===== src/rtl/spi_xfer_sched_pkg.sv =====
// Shared definitions for the SPI transfer scheduler: default widths, state
// encoding and small helpers used by the top and its arbiter.
package spi_xfer_sched_pkg;

    localparam int SPI_W_CPU   = 32;
    localparam int SPI_TIMEOUT = 1024;
    localparam int SPI_W_TO    = 11;

    typedef enum logic [1:0] {
        SPIS_IDLE    = 2'd0,
        SPIS_LAUNCH  = 2'd1,
        SPIS_WAIT_RX = 2'd2,
        SPIS_RESP    = 2'd3
    } spis_e;

    // One-hot strobe vector for the port that owns the transfer.
    function automatic logic [1:0] port_onehot(input logic idx);
        logic [1:0] vec;
        if (idx) begin
            vec = 2'b10;
        end else begin
            vec = 2'b01;
        end
        return vec;
    endfunction

endpackage


===== src/rtl/spi_xfer_sched_rr_arb2.sv =====
// Two-way round-robin picker: on a tie the port that did not win last time
// is chosen, otherwise the single requesting port.
module spi_xfer_sched_rr_arb2
    import spi_xfer_sched_pkg::*;
(
    input  logic [1:0] req,
    input  logic       last_grant,
    output logic       gnt,
    output logic       any
);

    // Grant selection; gnt is meaningless when any is low.
    always_comb begin
        gnt = 1'b0;
        any = |req;
        if (req == 2'b11) begin
            gnt = ~last_grant;
        end else if (req[1]) begin
            gnt = 1'b1;
        end else begin
            gnt = 1'b0;
        end
    end

endmodule


===== src/rtl/spi_xfer_sched.sv =====
// Arbitrates two word-level requesters onto one SPI engine and returns each
// received word (or a timeout error) to the requester that launched it.
module spi_xfer_sched
    import spi_xfer_sched_pkg::*;
#(
    parameter int W_CPU   = SPI_W_CPU,
    parameter int TIMEOUT = SPI_TIMEOUT,
    parameter int W_TO    = SPI_W_TO
)
(
    input  logic             clk,
    input  logic             rst,
    input  logic             req0_valid,
    input  logic [W_CPU-1:0] req0_wdata,
    output logic             req0_ready,
    output logic             rsp0_valid,
    output logic [W_CPU-1:0] rsp0_rdata,
    output logic             rsp0_err,
    input  logic             req1_valid,
    input  logic [W_CPU-1:0] req1_wdata,
    output logic             req1_ready,
    output logic             rsp1_valid,
    output logic [W_CPU-1:0] rsp1_rdata,
    output logic             rsp1_err,
    input  logic             spi_tx_ready,
    output logic [W_CPU-1:0] spi_tx_data,
    output logic             spi_tx_valid,
    input  logic [W_CPU-1:0] spi_rx_data,
    input  logic             spi_rx_valid,
    output logic             busy,
    output logic             owner
);

    localparam logic [W_TO-1:0] TO_LAST = W_TO'(TIMEOUT - 1);
    localparam logic [W_TO-1:0] TO_ONE  = W_TO'(1);

    spis_e                     state_q, state_d;
    logic                      last_grant_q, last_grant_d;
    logic [W_TO-1:0]           cnt_q, cnt_d;
    logic [W_CPU-1:0]          tx_data_q, tx_data_d;
    logic                      tx_valid_q, tx_valid_d;
    logic                      owner_q, owner_d;
    logic                      busy_q, busy_d;
    logic [1:0]                rsp_valid_q, rsp_valid_d;
    logic [1:0]                rsp_err_q, rsp_err_d;
    logic [1:0][W_CPU-1:0]     rsp_rdata_q, rsp_rdata_d;

    logic                      gnt_s;
    logic                      any_s;
    logic                      accept_s;

    spi_xfer_sched_rr_arb2 u_arb (
        .req        ({req1_valid, req0_valid}),
        .last_grant (last_grant_q),
        .gnt        (gnt_s),
        .any        (any_s)
    );

    // Request acceptance is combinational so a requester sees ready in the
    // same cycle it is granted; the engine's ready only matters while idle.
    always_comb begin
        accept_s   = (state_q == SPIS_IDLE) & spi_tx_ready & any_s;
        req0_ready = accept_s & ~gnt_s;
        req1_ready = accept_s & gnt_s;
    end

    // Next-state and next-output computation for the transfer sequencer.
    always_comb begin
        state_d      = state_q;
        last_grant_d = last_grant_q;
        cnt_d        = cnt_q;
        tx_data_d    = tx_data_q;
        tx_valid_d   = 1'b0;
        owner_d      = owner_q;
        rsp_valid_d  = 2'b00;
        rsp_err_d    = 2'b00;
        rsp_rdata_d  = rsp_rdata_q;
        case (state_q)
            SPIS_IDLE: begin
                if (accept_s) begin
                    if (gnt_s) begin
                        tx_data_d = req1_wdata;
                    end else begin
                        tx_data_d = req0_wdata;
                    end
                    owner_d      = gnt_s;
                    last_grant_d = gnt_s;
                    tx_valid_d   = 1'b1;
                    state_d      = SPIS_LAUNCH;
                end else begin
                    state_d = SPIS_IDLE;
                end
            end
            SPIS_LAUNCH: begin
                cnt_d   = {W_TO{1'b0}};
                state_d = SPIS_WAIT_RX;
            end
            SPIS_WAIT_RX: begin
                cnt_d = cnt_q + TO_ONE;
                // Received data takes priority over an expiry in the same cycle.
                if (spi_rx_valid) begin
                    rsp_rdata_d[owner_q] = spi_rx_data;
                    rsp_valid_d          = port_onehot(owner_q);
                    state_d              = SPIS_RESP;
                end else if (cnt_q == TO_LAST) begin
                    rsp_rdata_d[owner_q] = {W_CPU{1'b0}};
                    rsp_valid_d          = port_onehot(owner_q);
                    rsp_err_d            = port_onehot(owner_q);
                    state_d              = SPIS_RESP;
                end else begin
                    state_d = SPIS_WAIT_RX;
                end
            end
            SPIS_RESP: begin
                state_d = SPIS_IDLE;
            end
            default: begin
                state_d = SPIS_IDLE;
            end
        endcase
        busy_d = (state_d != SPIS_IDLE);
    end

    // State and registered outputs; reset drops any transfer in flight.
    always_ff @(posedge clk or negedge rst) begin
        if (!rst) begin
            state_q      <= SPIS_IDLE;
            last_grant_q <= 1'b1;
            cnt_q        <= {W_TO{1'b0}};
            tx_data_q    <= {W_CPU{1'b0}};
            tx_valid_q   <= 1'b0;
            owner_q      <= 1'b0;
            busy_q       <= 1'b0;
            rsp_valid_q  <= 2'b00;
            rsp_err_q    <= 2'b00;
            rsp_rdata_q  <= {2{{W_CPU{1'b0}}}};
        end else begin
            state_q      <= state_d;
            last_grant_q <= last_grant_d;
            cnt_q        <= cnt_d;
            tx_data_q    <= tx_data_d;
            tx_valid_q   <= tx_valid_d;
            owner_q      <= owner_d;
            busy_q       <= busy_d;
            rsp_valid_q  <= rsp_valid_d;
            rsp_err_q    <= rsp_err_d;
            rsp_rdata_q  <= rsp_rdata_d;
        end
    end

    // Port-level view of the registered state.
    always_comb begin
        spi_tx_data  = tx_data_q;
        spi_tx_valid = tx_valid_q;
        busy         = busy_q;
        owner        = owner_q;
        rsp0_valid   = rsp_valid_q[0];
        rsp1_valid   = rsp_valid_q[1];
        rsp0_err     = rsp_err_q[0];
        rsp1_err     = rsp_err_q[1];
        rsp0_rdata   = rsp_rdata_q[0];
        rsp1_rdata   = rsp_rdata_q[1];
    end

endmodule


===== config.mk =====
export PLATFORM = asap7
export DESIGN_NAME = spi_xfer_sched
export DESIGN_NICKNAME = d
export VERILOG_FILES = /design/src/rtl/spi_xfer_sched_pkg.sv /design/src/rtl/spi_xfer_sched_rr_arb2.sv /design/src/rtl/spi_xfer_sched.sv
export SDC_FILE = /design/constraint.sdc
export NUM_CORES = 1
export LEC_CHECK = 0
export ABC_CLOCK_PERIOD_IN_PS = 430
export BUFFER_PORTS_ARGS = -buffer_cell BUFx2_ASAP7_75t_R
export CAP_MARGIN = 20
export CELL_PAD_IN_SITES_DETAIL_PLACEMENT = 0
export CELL_PAD_IN_SITES_GLOBAL_PLACEMENT = 1
export CORE_MARGIN = 1.5
export CORE_UTILIZATION = 36
export CORNER = WC
export DETAILED_ROUTE_END_ITERATION = 10
export MAX_ROUTING_LAYER = M5
export PLACE_DENSITY_LB_ADDON = 0.1
export SLEW_MARGIN = 15
export SYNTH_ARGS = -nofsm -noshare
export SYNTH_HDL_FRONTEND = slang
export SYNTH_SLANG_ARGS = --single-unit

===== constraint.sdc =====
# times in ps, capacitances in fF
create_clock -name clk -period 430 [get_ports clk]
set_clock_uncertainty 15 [all_clocks]
set_input_delay 43 -clock clk [delete_from_list [all_inputs] [get_ports clk]]
set_output_delay 43 -clock clk [all_outputs]
set_load 2 [all_outputs]

==> out/results.md, run 1 <==
- **status** complete, no violations
- **CP max stage cell** DFFASRHQNx1_ASAP7_75t_R
- **wl on M2** 816 um
- **Most used DFF post-synth** DFFASRHQNx1_ASAP7_75t_R
- **initial detailed-routing violation count** 163
- **routed length on M3** 1120 um
- **Top-Level Pins** 207
- **core outline area** 200 um^2
- **Netlist cell types** 32
- **Pre-Repair DR Iteration Count** 4
- **biggest area consumer among synthesized cells** DFFASRHQNx1_ASAP7_75t_R
- **Avg WL per Cell** 1.94 um
- **worst-case reg-to-reg path depth** 8
- **total detailed-routing wirelength** 2280 um
- **final setup violation count** 0
- **Global Route Usage Sum** 11.3%
- **highest clock rate** 2.33 GHz
- **maximum vdd ir drop** 3.33 mV
- **Final GP Congestion** 0.594
- **crit path launch type** flip-flop
- **final hold violations** 0
- **Leak** 1230 nW
- **worst path arrival time** 372 ps
- **Initial Util** 36.6%
- **largest net degree at the start of global routing** 61
- **Hold Worst Slack** 6.69 ps
- **routed length on M4** 206 um
- **unrepaired setup endpoints after global routing** yes
- **sum of net half-perimeters after detailed placement** 1440 um
- **post-route clock period utilization** 100%
- **slew of the pin with the lowest slew margin** 188 ps
- **mean area per synthesized cell** 0.170 um^2
- **root buffer cell** BUFx4_ASAP7_75t_R
- **antenna diode count** 0
- **clock-pin slew of the registers on the worst-case setup and hold paths** 22 ps
- **Mapped Area** 73.3 um^2
- **CTS tree** done
- **filler cell count in the final layout** 1051
- **top-area cell type share of the netlist area** 60.5%
- **worst reg2reg setup slack** 10 ps
- **Worst Setup Path Type** flip-flop to primary output
- **power density over the cells** 10300 nW/um^2
- **number of input and output port buffers inserted** 206
- **GR Overflow Total** 0
- **final design area excluding fillers** 124 um^2
- **clock latency reported for the late side of the worst-skew pair** 123 ps
- **Max-cap violations** 0
- **worst slew margin relative to its limit** 41.1%
- **Residual DRC** 0
- **cell-by-cell trace of the critical path** AND3x2, OAI21x1, NOR2x1, BUFx10, BUFx6f
- **cell with the most instances after synthesis** INVx1_ASAP7_75t_R
- **required arrival time at the worst endpoint** 372 ps
- **routed vias** 7006
- **placed inst area** 96.3 um^2
- **routed vias/inst** 5.96
- **die span in x** 17.3 um
- **standard-cell rows** 52
- **sequential-to-total area share from yosys stat** 60.5%
- **worst min path class** input pin to async pin
- **CTS Buf Count** 17
- **fraction of layout cells with a size suffix above 1** 59.0%
- **cell count after synthesis** 432
- **area of the die** 298 um^2
- **clk sink count** 117
- **vertical die dimension** 17.3 um
- **total number of H-tree levels** 4
- **final-layout setup total negative slack** 0 ps
- **main area contributors after synthesis** DFFASRHQNx1_ASAP7_75t_R 61%, AO222x2_ASAP7_75t_R 7.6%, INVx1_ASAP7_75t_R 7.3%, AO22x1_ASAP7_75t_R 6.3%, AO22x2_ASAP7_75t_R 5.8%
- **global-route wire length before repair** 3320 um
- **largest stage delay on the critical path** 88 ps
- **count of yosys warnings during synthesis** 1
- **final-report max-slew violation count** 0
- **CP max FO** 2
- **list of most frequent post-synthesis cells** 122 x INVx1_ASAP7_75t_R, 117 x DFFASRHQNx1_ASAP7_75t_R, 35 x AO22x1_ASAP7_75t_R
- **proportion of synthesized flip-flops having asynchronous set or reset** 100%
- **count of antenna-violating nets left after detailed routing** 0
- **reg2reg end** spi_tx_data[11]$_DFFE_PN0P_
- **PnR Total Power** 1.28 mW
- **CP Capture Type** primary output
- **Synth Register Bits** 117
- **Min Clock Period, post-route** 430 ps
- **reg2reg start** state_q[1]$_DFF_PN0_
- **Net count, final** 1160
- **area added between synthesis and finish** 68.6%
- **maximum clock insertion buffer count** 2
- **via count of the first global-routing pass** 6413
[per-stage QoR]
stage | util, % | setup slack [ps] | cells
2_1_floorplan | - | 10.5 | 548
3_3_place_gp | 48.1 | 31.4 | 851
3_5_place_dp | 48.1 | 31.6 | 851
4_1_cts | 57.8 | -4.44 | 1071
5_1_grt | 61.7 | -16.7 | 1175
6_report | 61.7 | 0.0227 | 1175
[layout make-up]
class | instances | area [um^2] | share of cell area, %
Multi-Input combinational cell | 164 | 21.5 | 17.4
Clock buffer | 19 | 3.72 | 3.01
Inverter | 123 | 5.41 | 4.38
Timing Repair Buffer | 518 | 39.0 | 31.6
Clock inverter | 13 | 1.41 | 1.14
Sequential cell | 117 | 44.4 | 35.9
Tap cell | 104 | 3.03 | 2.45
Tie cell | 117 | 5.12 | 4.14
[sequential cells by signal, summed over array words and instances (netlist names)]
signal and count:
rsp_err_q 2, state_q 2, owner 1, last_grant_q 1
rsp_valid_q 2, spi_tx_valid 1, rsp1_rdata 32, rsp0_rdata 32
cnt_q 11, busy 1, spi_tx_data 32
[repair_timing]
action / CTS / global route
endpoints found under the hold margin: 159 / 31
hold buffers: 180 / 101
endpoints found under the setup margin: 2 / 46
setup buffers: 6 / 3
cloned: 2 / 0
pin swaps: 1 / 3
[how the worst max path moves through the flow]
stage	end	slack, ps	depth (start not counted)	start
floorplan	cnt_q[7]$_DFFE_PN0P_	10	4	cnt_q[1]$_DFFE_PN0P_
global placement	rsp0_rdata[17]$_DFFE_PN0P_	31	6	state_q[0]$_DFF_PN0_
detailed placement	cnt_q[7]$_DFFE_PN0P_	32	4	cnt_q[3]$_DFFE_PN0P_
CTS	req0_ready	-4	5	state_q[1]$_DFF_PN0_
global route	req0_ready	-17	5	state_q[1]$_DFF_PN0_
finish	req0_ready	0.02	5	state_q[1]$_DFF_PN0_
[worst max-delay path, delay by kind of cell, from the launching register on]
family	cells	cell delay, ps
AOI/OAI and AO/OA	1	23
DFF	1	88
buffers and inverters	2	59
and+or+nand+nor	2	80
[kinds of logic (layout without fill, tap and decap cells)]
kind of cell / Yosys count / count (layout) / synth area share (%)
buf+inv: 150 / 673 / 10.2
xor+xnor: 1 / 1 / 0.219
simple gates: 41 / 41 / 5.43
flops: 117 / 117 / 60.5
other cells: 1 / 117 / 0.0597
compound gates: 122 / 122 / 23.6
[layout by cell type (no fill, tap or decap), types with 3 or more instances in the layout]
| cell type | netlist | final |
|---|---|---|
| AO22x2_ASAP7_75t_R | 29 | 29 |
| TIEHIx1_ASAP7_75t_R | 1 | 117 |
| BUFx6f_ASAP7_75t_R | 1 | 5 |
| INVx3_ASAP7_75t_R | 0 | 6 |
| AO22x1_ASAP7_75t_R | 35 | 35 |
| OR4x2_ASAP7_75t_R | 5 | 5 |
| INVx1_ASAP7_75t_R | 122 | 122 |
| AO21x1_ASAP7_75t_R | 9 | 9 |
| OAI21x1_ASAP7_75t_R | 6 | 6 |
| OA211x2_ASAP7_75t_R | 3 | 3 |
| OR3x1_ASAP7_75t_R | 4 | 4 |
| BUFx10_ASAP7_75t_R | 0 | 19 |
| AND3x1_ASAP7_75t_R | 7 | 6 |
| OR4x1_ASAP7_75t_R | 3 | 3 |
| BUFx8_ASAP7_75t_R | 0 | 3 |
| BUFx2_ASAP7_75t_R | 23 | 503 |
| NAND2x1_ASAP7_75t_R | 4 | 4 |
| NOR2x1_ASAP7_75t_R | 5 | 5 |
| AO222x2_ASAP7_75t_R | 32 | 32 |
| DFFASRHQNx1_ASAP7_75t_R | 117 | 117 |
| AND4x1_ASAP7_75t_R | 3 | 3 |
| INVx6_ASAP7_75t_R | 0 | 3 |
[metal layers]
| metal | GRT usage [%] | share of wire [%] |
|---|---|---|
| M4 | 3.11 | 9.0 |
| M3 | 17.0 | 49 |
| M7 | - | 0 |
| M5 | 4.44 | 6.4 |
| M6 | - | 0 |
| M2 | 18.4 | 36 |
[power by group]
group	internal [mW]	total (mW)	switching (mW)
combinational	0.293	0.585	0.291
clock	0.153	0.268	0.115
sequential	0.390	0.421	0.0310
total	0.837	1.27	0.437
Power figures use the tool's default switching activity.
==> run 2, diff against run 1 <==
Settings changed: SETUP_SLACK_MARGIN set to 2.0.
==> run 2 against run 1 <==
The run now ends with negative setup slack unresolved. Sequential power about the same. Clock power about the same. Register-to-register slack better by 2 ps. Clock-buffer cell count unchanged. Largest cell class unchanged. Setup slack worse by 0.19 ps. Largest power group unchanged. Routed wire length up 0.61%. Sequential cell count unchanged. First-iteration DRC count up 17%. Core utilization about the same. Die area unchanged. Critical path type unchanged. Design area about the same.
==> out/results.md, run 2 (synthesized netlist as in run 1, its figures left out) <==
- **count of antenna-violating nets left after detailed routing** 0
- **Min Clock Period, post-route** 430 ps
- **area of the multi-input gates** 21.5 um^2
- **routed vias/inst** 6.01
- **P_sw** 438 uW
- **GR Overflow Total** 0
- **final setup violation count** 1
- **filler cell count in the final layout** 1041
- **Pre-Repair DR Iteration Count** 4
- **Final GP Congestion** 0.594
- **CP max FO** 2
- **total detailed-routing wirelength** 2300 um
- **maximum clock insertion buffer count** 2
- **Global Route Usage Sum** 11.4%
- **M2 capacity usage during global routing** 18.4%
- **Max-cap violations** 0
- **CTS Buf Count** 17
- **final core utilization** 61.7%
- **slew of the pin with the lowest slew margin** 185 ps
- **global-route wire length before repair** 3330 um
- **core outline area** 200 um^2
- **largest net degree at the start of global routing** 61
- **area of the die** 298 um^2
- **Initial Util** 36.6%
- **cell-by-cell trace of the critical path** AND3x2, OAI21x1, NOR2x1, BUFx10, BUFx6f
- **initial detailed-routing violation count** 190
- **crit path launch type** flip-flop
- **Residual DRC** 0
- **sum of net half-perimeters after detailed placement** 1440 um
- **CTS tree** done
- **die span in x** 17.3 um
- **final worst-path setup slack** -0.167 ps
- **status** complete, but fails checks
- **required arrival time at the worst endpoint** 372 ps
- **vertical die dimension** 17.3 um
- **routed vias** 7056
- **Leak** 1230 nW
- **total number of H-tree levels** 4
- **largest stage delay on the critical path** 88 ps
- **standard-cell rows** 52
- **clk sink count** 117
- **M4 track utilization from global routing** 3.13%
- **highest clock rate** 2.32 GHz
- **violated checks** negative setup slack
- **fraction of layout cells with a size suffix above 1** 59.0%
- **most common cell after layout, fill and taps aside** BUFx2_ASAP7_75t_R
- **final design area excluding fillers** 124 um^2
- **final hold violations** 0
- **area added between synthesis and finish** 68.5%
- **placed inst area** 96.3 um^2
- **Top-Level Pins** 207
- **post-route clock period utilization** 100%
- **worst path arrival time** 372 ps
- **clock share of power** 21.0%
- **via count of the first global-routing pass** 6417
- **Avg WL per Cell** 1.96 um
- **power density over the cells** 10300 nW/um^2
- **GRT busiest layer** M2
- **M3 global-route usage** 17.0%
- **CP max stage cell** DFFASRHQNx1_ASAP7_75t_R
- **number of input and output port buffers inserted** 206
- **Worst Setup Path Type** flip-flop to primary output
- **sequential cell area in the final layout** 44.4 um^2
- **worst min path class** input pin to async pin
- **switch share** 34.3%
- **root buffer cell** BUFx4_ASAP7_75t_R
- **unrepaired setup endpoints after global routing** yes
- **part of the power in registers** 33.0%
- **clock-pin slew of the registers on the worst-case setup and hold paths** 22 ps
- **antenna diode count** 0
- **share of power burned in combinational logic** 46.0%
- **final-report max-slew violation count** 0
- **internal portion of total power** 838 uW
- **Net count, final** 1159
- **CP Capture Type** primary output
- **worst slew margin relative to its limit** 42.3%
- **maximum vdd ir drop** 3.34 mV
- **top library cells by usage in the layout, fill and taps aside** 502 x BUFx2_ASAP7_75t_R, 122 x INVx1_ASAP7_75t_R, 117 x DFFASRHQNx1_ASAP7_75t_R, 117 x TIEHIx1_ASAP7_75t_R, 35 x AO22x1_ASAP7_75t_R
- **clock latency reported for the late side of the worst-skew pair** 123 ps
## run 2: power groups by stage
stage | logic, mW | clock network, mW | registers [mW]
detailed placement | 0.519 | 0 | 0.427
global route | 0.616 | 0.282 | 0.427
CTS | 0.562 | 0.272 | 0.422
finish | 0.587 | 0.268 | 0.421
global placement | 0.515 | 0 | 0.427
floorplan | 0.339 | 0 | 0.426
## run 2: through the flow
stage | hold WS, ps | total power, mW | cells | TNS, ps | setup WS [ps]
final | 7.17 | 1.28 | 1174 | -0.167 | -0.167
after global routing | 4.90 | 1.32 | 1174 | -16.7 | -16.7
after CTS | -54.4 | 1.26 | 1072 | -4.44 | -4.44
after detailed placement | 67.3 | 0.946 | 851 | 0 | 31.6
after global placement | 66.9 | 0.942 | 851 | 0 | 31.4
after floorplan | -14.8 | 0.765 | 548 | 0 | 10.5
## run 2: path summary, 6_finish.rpt
kind                                            start                         end  slack, ps  depth (start not counted)
setup / recovery                 state_q[1]$_DFF_PN0_                  req0_ready       -0.2                          5
hold / removal                                    rst  rsp0_rdata[23]$_DFFE_PN0P_          7                          5
setup reg to reg                 state_q[1]$_DFF_PN0_  rsp0_rdata[18]$_DFFE_PN0P_         12                          6
hold reg to reg            rsp0_rdata[12]$_DFFE_PN0P_  rsp0_rdata[12]$_DFFE_PN0P_         84                          2
max in group asynchronous                         rst    last_grant_q$_DFFE_PN1P_        287                          5
min in group clk                       spi_rx_data[9]   rsp0_rdata[9]$_DFFE_PN0P_         16                          5
## run 2: critical path: cells and delay by family, from the launching register on
| family | cells | cell delay (ps) |
|---|---|---|
| flops | 1 | 88 |
| buf+inv | 2 | 59 |
| compound gates | 1 | 23 |
| simple gates | 2 | 79 |
## run 2: cell type report
cell class              instances  share of cell area (%)
flip-flops and latches        117                    35.9
tie cells                     117                    4.14
inverters                     123                    4.39
repair buffers                517                    31.6
well taps                     104                    2.46
clock inverters                13                    1.14
multi-input cells             164                    17.4
clock buffers                  19                    3.01
## run 2: what timing repair did
item,in CTS,in global routing
setup buffers,6,3
setup endpoints to repair,2,55
gates cloned,2,0
hold endpoints to repair,159,30
hold buffers,181,99
pin swaps,1,3
## run 2: layer usage
| layer | wire length (um) | part of all wire, % |
|---|---|---|
| M7 | 0 | 0 |
| M6 | 0 | 0 |
| M5 | 146 | 6.4 |
| M4 | 206 | 9.0 |
| M3 | 1120 | 49 |
| M2 | 827 | 36 |
